### src/rtl/wb_regfile.sv
// Writeback commit into a 16-entry register file, two bypassed read ports, pending-write scoreboard.
// Writes land at the next edge (same-cycle bypass); out_stall holds decode issue, writeback never stalls.
module wb_regfile #(
    parameter int IALU_WORD_WIDTH = 16,
    parameter int REG_IDX_WIDTH   = 4,
    parameter int CNT_WIDTH       = 16
) (
    input  logic                       clock,
    input  logic                       reset,
    input  logic                       in_act_write_res_to_reg,
    input  logic [IALU_WORD_WIDTH-1:0] in_res,
    input  logic [REG_IDX_WIDTH-1:0]   in_res_reg_idx,
    input  logic [REG_IDX_WIDTH-1:0]   in_rs1_idx,
    input  logic [REG_IDX_WIDTH-1:0]   in_rs2_idx,
    input  logic                       in_rs1_used,
    input  logic                       in_rs2_used,
    input  logic                       in_issue_act,
    input  logic [REG_IDX_WIDTH-1:0]   in_issue_rd_idx,
    output logic [IALU_WORD_WIDTH-1:0] out_rs1_data,
    output logic [IALU_WORD_WIDTH-1:0] out_rs2_data,
    output logic                       out_stall,
    output logic [CNT_WIDTH-1:0]       out_wb_count
);
    localparam int NREG = 2 ** REG_IDX_WIDTH;

    logic [IALU_WORD_WIDTH-1:0] r_regs [NREG];
    logic [NREG-1:0]            r_pending;
    logic [CNT_WIDTH-1:0]       r_wb_count;

    logic            w_wb1;
    logic            w_wb2;
    logic            w_wb_rd;
    logic            w_raw1;
    logic            w_raw2;
    logic            w_waw;
    logic            w_stall;
    logic [NREG-1:0] w_pending_nxt;

    assign w_wb1   = in_act_write_res_to_reg && (in_res_reg_idx == in_rs1_idx);
    assign w_wb2   = in_act_write_res_to_reg && (in_res_reg_idx == in_rs2_idx);
    assign w_wb_rd = in_act_write_res_to_reg && (in_res_reg_idx == in_issue_rd_idx);

    // A writeback presented this cycle releases its own pending bit combinationally.
    assign w_raw1  = in_rs1_used && r_pending[in_rs1_idx] && !w_wb1;
    assign w_raw2  = in_rs2_used && r_pending[in_rs2_idx] && !w_wb2;
    assign w_waw   = in_issue_act && r_pending[in_issue_rd_idx] && !w_wb_rd;
    assign w_stall = w_raw1 | w_raw2 | w_waw;

    assign out_rs1_data = w_wb1 ? in_res : r_regs[in_rs1_idx];
    assign out_rs2_data = w_wb2 ? in_res : r_regs[in_rs2_idx];
    assign out_stall    = w_stall;
    assign out_wb_count = r_wb_count;

    // Clear first, then set: a newly issued write to the same index is younger and wins.
    always_comb begin
        w_pending_nxt = r_pending;
        if (in_act_write_res_to_reg) begin
            w_pending_nxt[in_res_reg_idx] = 1'b0;
        end
        if (in_issue_act && !w_stall) begin
            w_pending_nxt[in_issue_rd_idx] = 1'b1;
        end
    end

    always_ff @(posedge clock or posedge reset) begin
        if (reset) begin
            for (int i = 0; i < NREG; i++) begin
                r_regs[i] <= '0;
            end
            r_pending  <= '0;
            r_wb_count <= '0;
        end else begin
            if (in_act_write_res_to_reg) begin
                r_regs[in_res_reg_idx] <= in_res;
                r_wb_count             <= r_wb_count + CNT_WIDTH'(1);
            end
            r_pending <= w_pending_nxt;
        end
    end
endmodule
### config.mk
export PLATFORM = asap7
export DESIGN_NAME = wb_regfile
export DESIGN_NICKNAME = d
export VERILOG_FILES = /design/src/rtl/wb_regfile.sv
export SDC_FILE = /design/constraint.sdc
export NUM_CORES = 1
export LEC_CHECK = 0
export ABC_AREA = 1
export BUFFER_PORTS_ARGS = -buffer_cell BUFx4_ASAP7_75t_R
export CORE_MARGIN = 0.75
export CORE_UTILIZATION = 30
export CORNER = TC
export CTS_CLUSTER_DIAMETER = 20
export CTS_CLUSTER_SIZE = 25
export DETAILED_ROUTE_END_ITERATION = 7
export GPL_TIMING_DRIVEN = 1
export PLACE_DENSITY = 0.56
export RECOVER_POWER = 50
export SLEW_MARGIN = 20
export SYNTH_ARGS = -nofsm -noshare
export SYNTH_HDL_FRONTEND = slang
export SYNTH_SLANG_ARGS = --single-unit
### constraint.sdc
# times in ps, capacitances in fF
create_clock -name clock -period 1281 [get_ports clock]
set_input_delay 384.3 -clock clock [delete_from_list [all_inputs] [get_ports clock]]
set_output_delay 384.3 -clock clock [all_outputs]
set_load 0.5 [all_outputs]
; ---- Word level (Yosys, flattened, before mapping)
; Cells that the tools add are included.
[totals]
ff_bits = 288
latch_bits = 0
ramBits = 0
rom_bits = 0
input_bits = 38
out_inout_bits = 49
wordCells = 80
memories = 0
[classes]
n_addsub = 1
multipliers = 0
div_mod_pow = 0
n_lt_le_gt_ge = 10
n_eq_ne = 3
shift = 0
mux = 23
bitwise_logic = 8
n_reduce_logical = 17
[ops]
columns = cell, n
row1 = 256-bit bitwise mux, 1
row2 = 16-bit two-way mux, 9
row3 = 16-bit binary-select mux with 4-bit select, 2
row4 = 16-bit demux with 4-bit select, 1
row5 = "4-bit by 5-bit less-than comparator with 1-bit output, second input constant", 4
row6 = "16-bit by 1-bit adder with 16-bit output, second input constant", 1
row7 = 16-bit bitwise AND, 1
row8 = 16-bit inverter, 1
row9 = 16-bit OR, 1
row10 = "5-bit >= comparator, second input constant", 3
row11 = 4-bit inverter with 5-bit output, 3
row12 = 1-bit logical AND, 13
row13 = 1-bit binary-select mux with 4-bit select, 3
row14 = 4-bit == test, 3
row15 = 1-bit demux with 4-bit select, 2
row16 = "4-bit by 1-bit >= comparator with 1-bit output, second input constant", 2
row17 = "5-bit by 1-bit less-than comparator with 1-bit output, second input constant", 1
row18 = 1-bit two-way mux, 5
row19 = 1-bit zero test, 4
row20 = 1-bit OR, 2

; ---- Longest topological paths before layout
; Gate-level depths: netlist of the first run.
[depth]
depth_word = 9
ltp_mapped = 11
mapped_depth_nobuf = 10

; ---- Least setup slack after synthesis of the first run
; No wires, ideal clock.
[synth_timing]
path_type = input port to output port
start = in in_rs1_idx[2]
end = out out_rs1_data[11]
arrival_ps = 566.3
t_required_ps = 896.7
setup_slack_ps = 330.4
cell_stages = 7
n_path_buf = 2
cell_sequence = BUFx3 > XNOR2x2 > NAND2x1 > NOR2x1 > INVx2 > BUFx4f > AOI21x1
[synth_between]
elab_chain_cells = 5
word_cells_on_any_way = 7
classes_between = 1 x eq/ne / 4 x mux / 1 x bitwise / 1 x reduce/logical
[synth_lines]
columns = item, line
row1 = "start, declared", 13  ; input logic [REG_IDX_WIDTH-1:0] in_rs1_idx,
row2 = 4-bit inverter with 5-bit output (implied by the code), 49  ; assign out_rs1_data = w_wb1 ? in_res : r_regs[in_rs1_idx];
row3 = 16-bit binary-select mux with 4-bit select, 49
row4 = 16-bit two-way mux (implied by the code) (2 in series), 49
row5 = 16-bit two-way mux *, 49
row6 = "end, declared", 19  ; output logic [IALU_WORD_WIDTH-1:0] out_rs1_data,
; Every way passes the cells marked *; elsewhere a longest branch is shown, timed or not. The select of a mux whose other input is x is not followed.

; ---- Worst setup path after layout of the first run
[layout_timing]
start = in in_rs1_idx[0]
end = out out_rs1_data[10]
; The elaborated chain is that of the path after synthesis.

==> results.md, run 1 <==
* Status: complete, but fails checks
* Failing checks: max-capacitance violations, max-slew violations
* Worst Setup End Kind: primary output
* Clock latency on the worst-skew pair at 86 ps
* Initial Util at 30.4%
* CTS Buf Count at 15
* Vias in the first global route at 19300
* Area leader, netlist: DFFASRHQNx1
* RSZ-0062 raised after global routing: no
* # fillers at 4413
* Synth Instances at 2236
* Register area share after synthesis at 38.3%
* DR WL/cell at 2.93 um
* Pint at 0.566 mW
* Post-Syn Area at 285 um2
* Seq pwr share at 44.5%
* Seq. cell area at 109 um2
* Tightest Pin Transition at 626 ps
* CTS tree: built
* Final Hold Viols at 0
* I/O pin total at 87
* Aggregate global-route resource usage at 9.07%
* Maximum VDD drop at 0.964 mV
* WL final at 8060 um
* Vias at 21800
* Crit-path max FO at 67
* Nets at 2506
* Crit path largest cell delay at 114 ps
* Post-synthesis average cell area at 0.128 um2
* Synth warn at 1
* Startpoint Class: input port
* Pleak at 192 nW
* Die Height at 32.3 um
* H-Tree Depth at 1
* Max clock buf depth at 3
* Top post-synthesis cells by count: NOR2x1, AO21x1, DFFASRHQNx1
* Max Freq at 894 MHz
* Via density at 7.93
* Most common cell in the netlist: NOR2x1
* Primary FF master, synth: DFFASRHQNx1
* Relative slew slack at -95.6%
* WP data arrival at 734 ps
* FFs w/ async S/R, synth at 100%
* Maxcap violations at 1
* HPWL after detailed placement at 4870 um
* Synth Register Bits at 288
* Largest net degree at the start of global routing at 129
* Share of layout cells above drive strength 1 at 22.4%
* Hold Buf Count CTS at 0
* Port Buf Inserts at 86
* Clk sinks at 288
* Slowest stage cell, crit path: BUFx3
* Post-CTS Setup Inserts at 0
* Drt pass-1 iters at 4
* Clock slew at reported path FFs at 19 ps
* Worst Skew at 4.97 ps
* Final slew viol count at 216
* Diode count at 0
* Clock power share at 18.9%
* Area of the multi-input gates at 150 um2
* Die width at 32.3 um
* Die area at 1050 um2
* Period utilization at 87.3%
* Post-synth top area share at 38.3%
* Area of the core at 939 um2
* Grt ovf at 0
* Type of the worst min-delay path: reg -> reg
* Synth cell types at 32
* DR DRC count at 0
* Setup slack after layout at 163 ps
* Post-CTS sizing at 0
* Post-route minimum period at 1118 ps
* First-pass GRT wire length at 11700 um
* Layout area overhead at 7.69%
* Fin util at 32.7%
* Comb power frac at 36.6%
* Switching share of total power at 35.2%
* Switching power at 0.307 mW
* CTS Root Cell: BUFx8
* TNS Setup at 0 ps
* WP data required at 897 ps
* Power per cell area at 2840 nW/um2
* Setup CP Type: in -> out
* CP Cell Sequence: BUFx4 > BUFx3 > AO21x1 > AO21x1 > AND3x1 > NOR2x1 > AOI21x1 > AOI22x1 > BUFx4
* Ranking of synthesized cells by area: DFFASRHQNx1, NOR2x1, AO21x1, OA21x2, AOI21x1
* GP Congestion at 0.570
* Placement row count at 113
* # setup viols final at 0
* Pre-CTS WS at 169 ps
* Post-route ant nets at 0
* Drt first-iter violations at 579
## registers in the layout, indices dropped and copies added (netlist names)
signal / count
r_pending: 16
r_regs: 256
out_wb_count: 16
## path summary, 6_finish.rpt
| kind | start | to | slack, ps | cells after the start |
|---|---|---|---|---|
| worst max register to register | out_wb_count[0] | out_wb_count[8] | 990 | 9 |
| worst max-delay path | in_rs1_idx[0] | out_rs1_data[10] | 163 | 9 |
| worst min register to register | out_wb_count[14] | out_wb_count[14] | 58 | 1 |
| max in group asynchronous | reset | r_regs[4] | 424 | 5 |
| min in group asynchronous | reset | r_pending[15] | 365 | 3 |
| worst min-delay path | out_wb_count[14] | out_wb_count[14] | 58 | 1 |
## power groups by stage
| stage | combinational [mW] | sequential, mW | clock [mW] |
|---|---|---|---|
| 6_report | 0.320 | 0.388 | 0.165 |
| 5_1_grt | 0.335 | 0.392 | 0.174 |
| 4_1_cts | 0.319 | 0.388 | 0.167 |
| 3_5_place_dp | 0.318 | 0.393 | 0 |
| 3_3_place_gp | 0.314 | 0.392 | 0 |
| 2_1_floorplan | 0.272 | 0.388 | 0 |
## cells by family (layout without fill, tap and decap cells)
family | after synthesis | in the layout | share of synthesized area [%]
AOI/OAI and AO/OA | 862 | 862 | 31.0
and+or+nand+nor | 648 | 648 | 20.2
buffers and inverters | 412 | 356 | 9.09
DFF | 288 | 288 | 38.3
xor gates and xnor gates | 25 | 25 | 1.44
other | 1 | 288 | 0.0153
## worst max-delay path, delay by kind of cell
family | cells | cell delay, ps
compound gates | 4 | 93
simple gates | 2 | 41
buf+inv | 3 | 190
## cell type report
| cell class | count | area share, % |
|---|---|---|
| multi-input cells | 1535 | 48.9 |
| repair buffers | 128 | 4.17 |
| inverters | 212 | 3.10 |
| clock buffers | 15 | 1.42 |
| clock inverters | 1 | 0.114 |
| flip-flops and latches | 288 | 35.6 |
| well taps | 283 | 2.69 |
| tie cells | 288 | 4.10 |
## per-layer routing
layer,track usage [%],vias up,wire length [um]
M1,-,7560,-
M2,23.4,12600,3230
M3,17.9,1512,3760
M4,1.93,116,932
M5,0.962,0,133
M6,0,0,0
M7,0,-,0
## stage by stage
stage                     area, um2  instances  power (mW)  hold slack, ps
after floorplan                 298       2523       0.660            56.4
after global placement          303       2732       0.707            58.4
after detailed placement        303       2732       0.710            59.3
after CTS                       307       2748       0.874            58.8
after global routing            307       2750       0.902            61.3
final                           307       2750       0.872            58.2
## layout by cell type, fill, tap and decap left out, types with 2 or more instances in the layout
cell	instances
AND2x2	43
XOR2x2	14
BUFx3	30
AOI22x1	32
DFFASRHQNx1	288
OAI21x1	35
BUFx2	7
XOR2x1	3
XNOR2x2	5
OA21x2	212
BUFx16f	12
OR2x2	16
OA211x2	100
OR4x1	2
AO21x1	351
INVx1	203
NOR2x1	354
XNOR2x1	3
NAND2x1	134
TIEHIx1	288
INVx2	6
AND3x1	28
NOR2x2	8
BUFx4	85
NAND3x1	2
BUFx6f	4
OR3x1	59
BUFx8	3
BUFx10	2
AO221x1	6
AOI21x1	126
INVx5	2
No activity file was read; power rests on OpenSTA's default activity.
==> inputs of run 2 (changes only) <==
- RECOVER_POWER: 50 -> unset
==> run 2 against run 1 <==
  * The flow now finishes without violations
  * Register-to-register slack is essentially flat
  * Sequential share of layout area shrank 0.12 points
  * Largest cell class unchanged
  * First-iteration DRC count shrank 0.69%
  * Critical endpoint is now out_rs1_data[0]
==> results.md, run 2 (same netlist as run 1, synthesis figures left out) <==
* Status: complete, no violations
* Clk sinks at 288
* Port Buf Inserts at 86
* Type of the worst min-delay path: reg -> reg
* I/O pin total at 87
* H-Tree Depth at 1
* Reg2reg end: out_wb_count[8]
* Non-Filler Instances at 2750
* Relative slew slack at 22.3%
* RSZ-0062 raised after global routing: no
* Max reg flops at 256
* Clock latency on the worst-skew pair at 86 ps
* Pint at 0.566 mW
* Switching share of total power at 35.1%
* Pre-CTS WS at 169 ps
* CP Buf/Inv Count at 4
* Power per cell area at 2830 nW/um2
* Cell count after placement at 2732
* Final slew viol count at 0
* Grt ovf at 0
* Die area at 1050 um2
* Max Freq at 888 MHz
* M4 WL at 931 um
* CTS Root Cell: BUFx8
* WP data required at 897 ps
* Share of layout cells above drive strength 1 at 22.5%
* Die width at 32.3 um
* Maximum VDD drop at 0.964 mV
* Worst Setup End Kind: primary output
* Post-CTS Setup Inserts at 0
* M2 wire length at 3230 um
* CTS tree: built
* Power Total at 0.873 mW
* Maxcap violations at 0
* Placement row count at 113
* Drt pass-1 iters at 4
* Setup CP Type: in -> out
* HPWL after detailed placement at 4870 um
* Top reg by flops: r_regs
* Most frequent cells in the layout: NOR2x1, AO21x1, DFFASRHQNx1, TIEHIx1, OA21x2
* Crit-path max FO at 75
* Nets at 2506
* Slowest stage cell, crit path: OA21x2
* Worst Skew at 4.99 ps
* Commonest non-fill, non-tap cell in the layout: NOR2x1
* Post-CTS sizing at 0
* Switching power at 0.307 mW
* Crit path largest cell delay at 51 ps
* Die Height at 32.3 um
* Startpoint Class: input port
* Comb power frac at 36.7%
* CP top delay family: buffers and inverters
* Post-route minimum period at 1126 ps
* WL final at 8050 um
* Seq pwr share at 44.4%
* DR DRC count at 0
* Cell depth of the worst hold path at 1
* Vias at 21800
* Area of the core at 939 um2
* Clock slew at reported path FFs at 19 ps
* Fin Hold WS at 58.2 ps
* Period utilization at 87.9%
* RR Startpoint: out_wb_count[0]
* TNS Setup at 0 ps
* R2R cell count at 9
* Hold worst-path end: out_wb_count[14]
* Clock power share at 18.9%
* Via density at 7.93
* Hold Buf Count CTS at 0
* CP Cell Sequence: BUFx4 > INVx5 > BUFx10 > OA21x2 > OA21x2 > OR3x1 > AOI22x1 > AOI21x1 > BUFx4
* Tightest Pin Transition at 249 ps
* Largest net degree at the start of global routing at 129
* Aggregate global-route resource usage at 9.07%
* WP data arrival at 742 ps
* Max clock buf depth at 3
* M3 wire length at 3750 um
* CTS Buf Count at 15
* First-pass GRT wire length at 11700 um
* Vias in the first global route at 19300
* Drt first-iter violations at 575
* GP Congestion at 0.570
* Setup slack after layout at 155 ps
* # fillers at 4402
* Post-route ant nets at 0
* Initial Util at 30.4%
* Reg2Reg Setup Slack at 990 ps
* Pleak at 194 nW
* # setup viols final at 0
* Final Hold Viols at 0
* Diode count at 0
* Layout area overhead at 8.06%
* DR WL/cell at 2.93 um
* Hold path startpoint: out_wb_count[14]
## run 2: changes by cell type in the layout (fill, tap and decap cells not counted)
cell    before  now
INVx2        6    7
INVx4        1    2
BUFx3       30   32
BUFx24       0    2
BUFx10       2    3
BUFx6f       4    5
BUFx4       85   86
BUFx2        7    0
INVx1      203  201
## run 2: cell type report
class | count | area [um2] | share of cell area (%)
flip-flops and latches | 288 | 109 | 35.4
well taps | 283 | 8.25 | 2.68
repair buffers | 128 | 13.8 | 4.48
clock buffers | 15 | 4.37 | 1.42
multi-input cells | 1535 | 150 | 48.7
tie cells | 288 | 12.6 | 4.09
clock inverters | 1 | 0.350 | 0.114
inverters | 212 | 9.58 | 3.11
## run 2: layer usage
metal | share of wire [%] | track usage, %
M2 | 40 | 23.4
M3 | 47 | 17.9
M4 | 12 | 1.93
M5 | 1.6 | 0.962
M6 | 0.037 | 0
M7 | 0 | 0
## run 2: worst max-delay path by stage
stage	end	from	slack, ps	cells past startpoint
finish	out_rs1_data[0]	in_rs1_idx[0]	155	9
global route	out_rs2_data[7]	in_rs2_idx[3]	148	7
CTS	out_rs1_data[10]	in_rs1_idx[0]	169	9
detailed placement	out_rs1_data[10]	in_rs1_idx[0]	169	9
floorplan	out_wb_count[0]	reset	100	1
global placement	out_rs1_data[10]	in_rs1_idx[0]	169	9
## run 2: per-stage QoR
step / cell area, um2 / util, %
detailed placement: 303 / 32.2
global placement: 303 / 32.2
CTS: 307 / 32.7
finish: 308 / 32.8
floorplan: 298 / -
global route: 308 / 32.8
## run 2: power by group through the flow
stage / Clock, mW / Sequential, mW / Combinational, mW
6_report: 0.165 / 0.388 / 0.321
5_1_grt: 0.174 / 0.392 / 0.337
4_1_cts: 0.167 / 0.388 / 0.319
3_5_place_dp: 0 / 0.393 / 0.318
3_3_place_gp: 0 / 0.392 / 0.314
2_1_floorplan: 0 / 0.388 / 0.272
==> inputs of run 3 (changes only) <==
- CORE_ASPECT_RATIO: unset -> 0.75
==> run 3 against run 2 <==
  * Worst hold slack improved by 0.91 ps
  * Final area down 0.72%
  * Critical endpoint unchanged
  * Global-route usage is 0.15 points higher
  * Routed wire length up 2.8%
  * Flip-flop and latch count is the same
  * Largest cell class unchanged
  * Critical path type unchanged
==> results.md, run 3 (same netlist as run 1, synthesis figures left out) <==
* Port Buf Inserts at 86
* CP Cell Sequence: BUFx4 > INVx1 > BUFx3 > OR3x1 > AOI22x1 > AOI21x1 > BUFx4
* Clock slew at reported path FFs at 19 ps
* Seq. cell area at 109 um2
* WP data required at 897 ps
* Clk sinks at 288
* Finished layout cell area at 306 um2
* RSZ-0062 raised after global routing: no
* Commonest non-fill, non-tap cell in the layout: NOR2x1
* Startpoint Class: input port
* Largest net degree at the start of global routing at 102
* Post-CTS Setup Inserts at 0
* Power per cell area at 2850 nW/um2
* Maxcap violations at 0
* Most frequent cells in the layout: NOR2x1, AO21x1, DFFASRHQNx1, TIEHIx1, OA21x2
* H-Tree Depth at 1
* Worst Skew at 7.38 ps
* CP dominant cell by count: BUFx4
* Comb power frac at 36.6%
* Clock power share at 19.0%
* Vias at 22000
* Initial Util at 30.3%
* Placement row count at 98
* GP Congestion at 0.554
* Max clock buf depth at 3
* Crit-path max FO at 42
* Top reg by flops: r_regs
* Diode count at 0
* Tightest Pin Transition at 230 ps
* Die width at 37.1 um
* Max Freq at 858 MHz
* Slowest stage cell, crit path: INVx1
* Share of layout cells above drive strength 1 at 22.3%
* Seq pwr share at 44.4%
* Clock latency on the worst-skew pair at 87 ps
* Grt ovf at 0
* TNS Setup at 0 ps
* Drt pass-1 iters at 4
* Switching power at 0.307 mW
* Worst Setup End Kind: primary output
* Relative slew slack at 28.0%
* DR WL/cell at 3.05 um
* CTS Root Cell: BUFx8
* Layout area overhead at 7.28%
* Setup CP Type: in -> out
* Drt first-iter violations at 558
* Period utilization at 91.0%
* Aggregate global-route resource usage at 9.22%
* Final slew viol count at 0
* Crit path largest cell delay at 118 ps
* Die Height at 28.2 um
* WL final at 8270 um
* DR DRC count at 0
* Placed inst area at 301 um2
* Area of the multi-input gates at 150 um2
* # setup viols final at 0
* # fillers at 4404
* Maximum VDD drop at 1.03 mV
* Pint at 0.564 mW
* HPWL after detailed placement at 4840 um
* Max reg flops at 256
* Post-route ant nets at 0
* Final Hold Viols at 0
* Via density at 8.11
* CTS Buf Count at 15
* Die area at 1050 um2
* Fin util at 32.5%
* CTS tree: built
* Post-route minimum period at 1165 ps
* Post-CTS sizing at 0
* WP data arrival at 781 ps
* Switching share of total power at 35.2%
* Power Total at 0.872 mW
* Vias in the first global route at 18900
* First-pass GRT wire length at 11900 um
* Nets at 2501
* I/O pin total at 87
* Area of the core at 942 um2
* Hold Buf Count CTS at 0
* Status: complete, no violations
* Pleak at 192 nW
* Type of the worst min-delay path: reg -> reg
[run 3: worst max-delay path: cells and delay by family]
family                 cells  cell delay, ps
buffers and inverters      4             278
AND/OR/NAND/NOR            1              41
AO/OA/AOI/OAI              2              35
[run 3: power groups by stage]
stage               combinational (mW)  sequential, mW  clock, mW
floorplan                        0.272           0.388          0
global placement                 0.313           0.392          0
detailed placement               0.317           0.392          0
CTS                              0.318           0.387      0.168
global route                     0.334           0.392      0.175
finish                           0.319           0.387      0.166
[run 3: layout make-up]
type,count,area share (%)
multi-input cells,1535,49.0
flip-flops and latches,288,35.7
repair buffers,123,4.14
tie cells,288,4.12
inverters,212,3.13
well taps,246,2.34
clock buffers,15,1.43
clock inverters,1,0.114
[run 3: metrics by stage]
step | setup slack [ps] | cells | hold slack (ps)
CTS | 137 | 2708 | 59.4
global placement | 136 | 2692 | 59.2
global route | 113 | 2708 | 61.9
floorplan | 99.8 | 2523 | 56.4
finish | 116 | 2708 | 59.1
detailed placement | 137 | 2692 | 59.8
[run 3: per-layer routing]
| metal | GRT usage, % | wire, um | up-vias |
|---|---|---|---|
| M1 | - | - | 7550 |
| M2 | 22.0 | 3150 | 12800 |
| M3 | 19.9 | 4210 | 1402 |
| M4 | 1.58 | 755 | 164 |
| M5 | 1.08 | 155 | 4 |
| M6 | 0 | 0 | 0 |
| M7 | 0 | 0 | - |
[run 3: path summary, 6_finish.rpt]
check / from / end / slack, ps / cells past startpoint
min in group asynchronous: reset / r_pending[2] / 337 / 2
hold reg to reg: out_wb_count[14] / out_wb_count[14] / 59 / 1
setup / recovery: in_rs1_idx[2] / out_rs1_data[0] / 116 / 7
max in group asynchronous: reset / r_regs[102] / 733 / 3
setup reg to reg: out_wb_count[0] / out_wb_count[8] / 992 / 9
hold / removal: out_wb_count[14] / out_wb_count[14] / 59 / 1
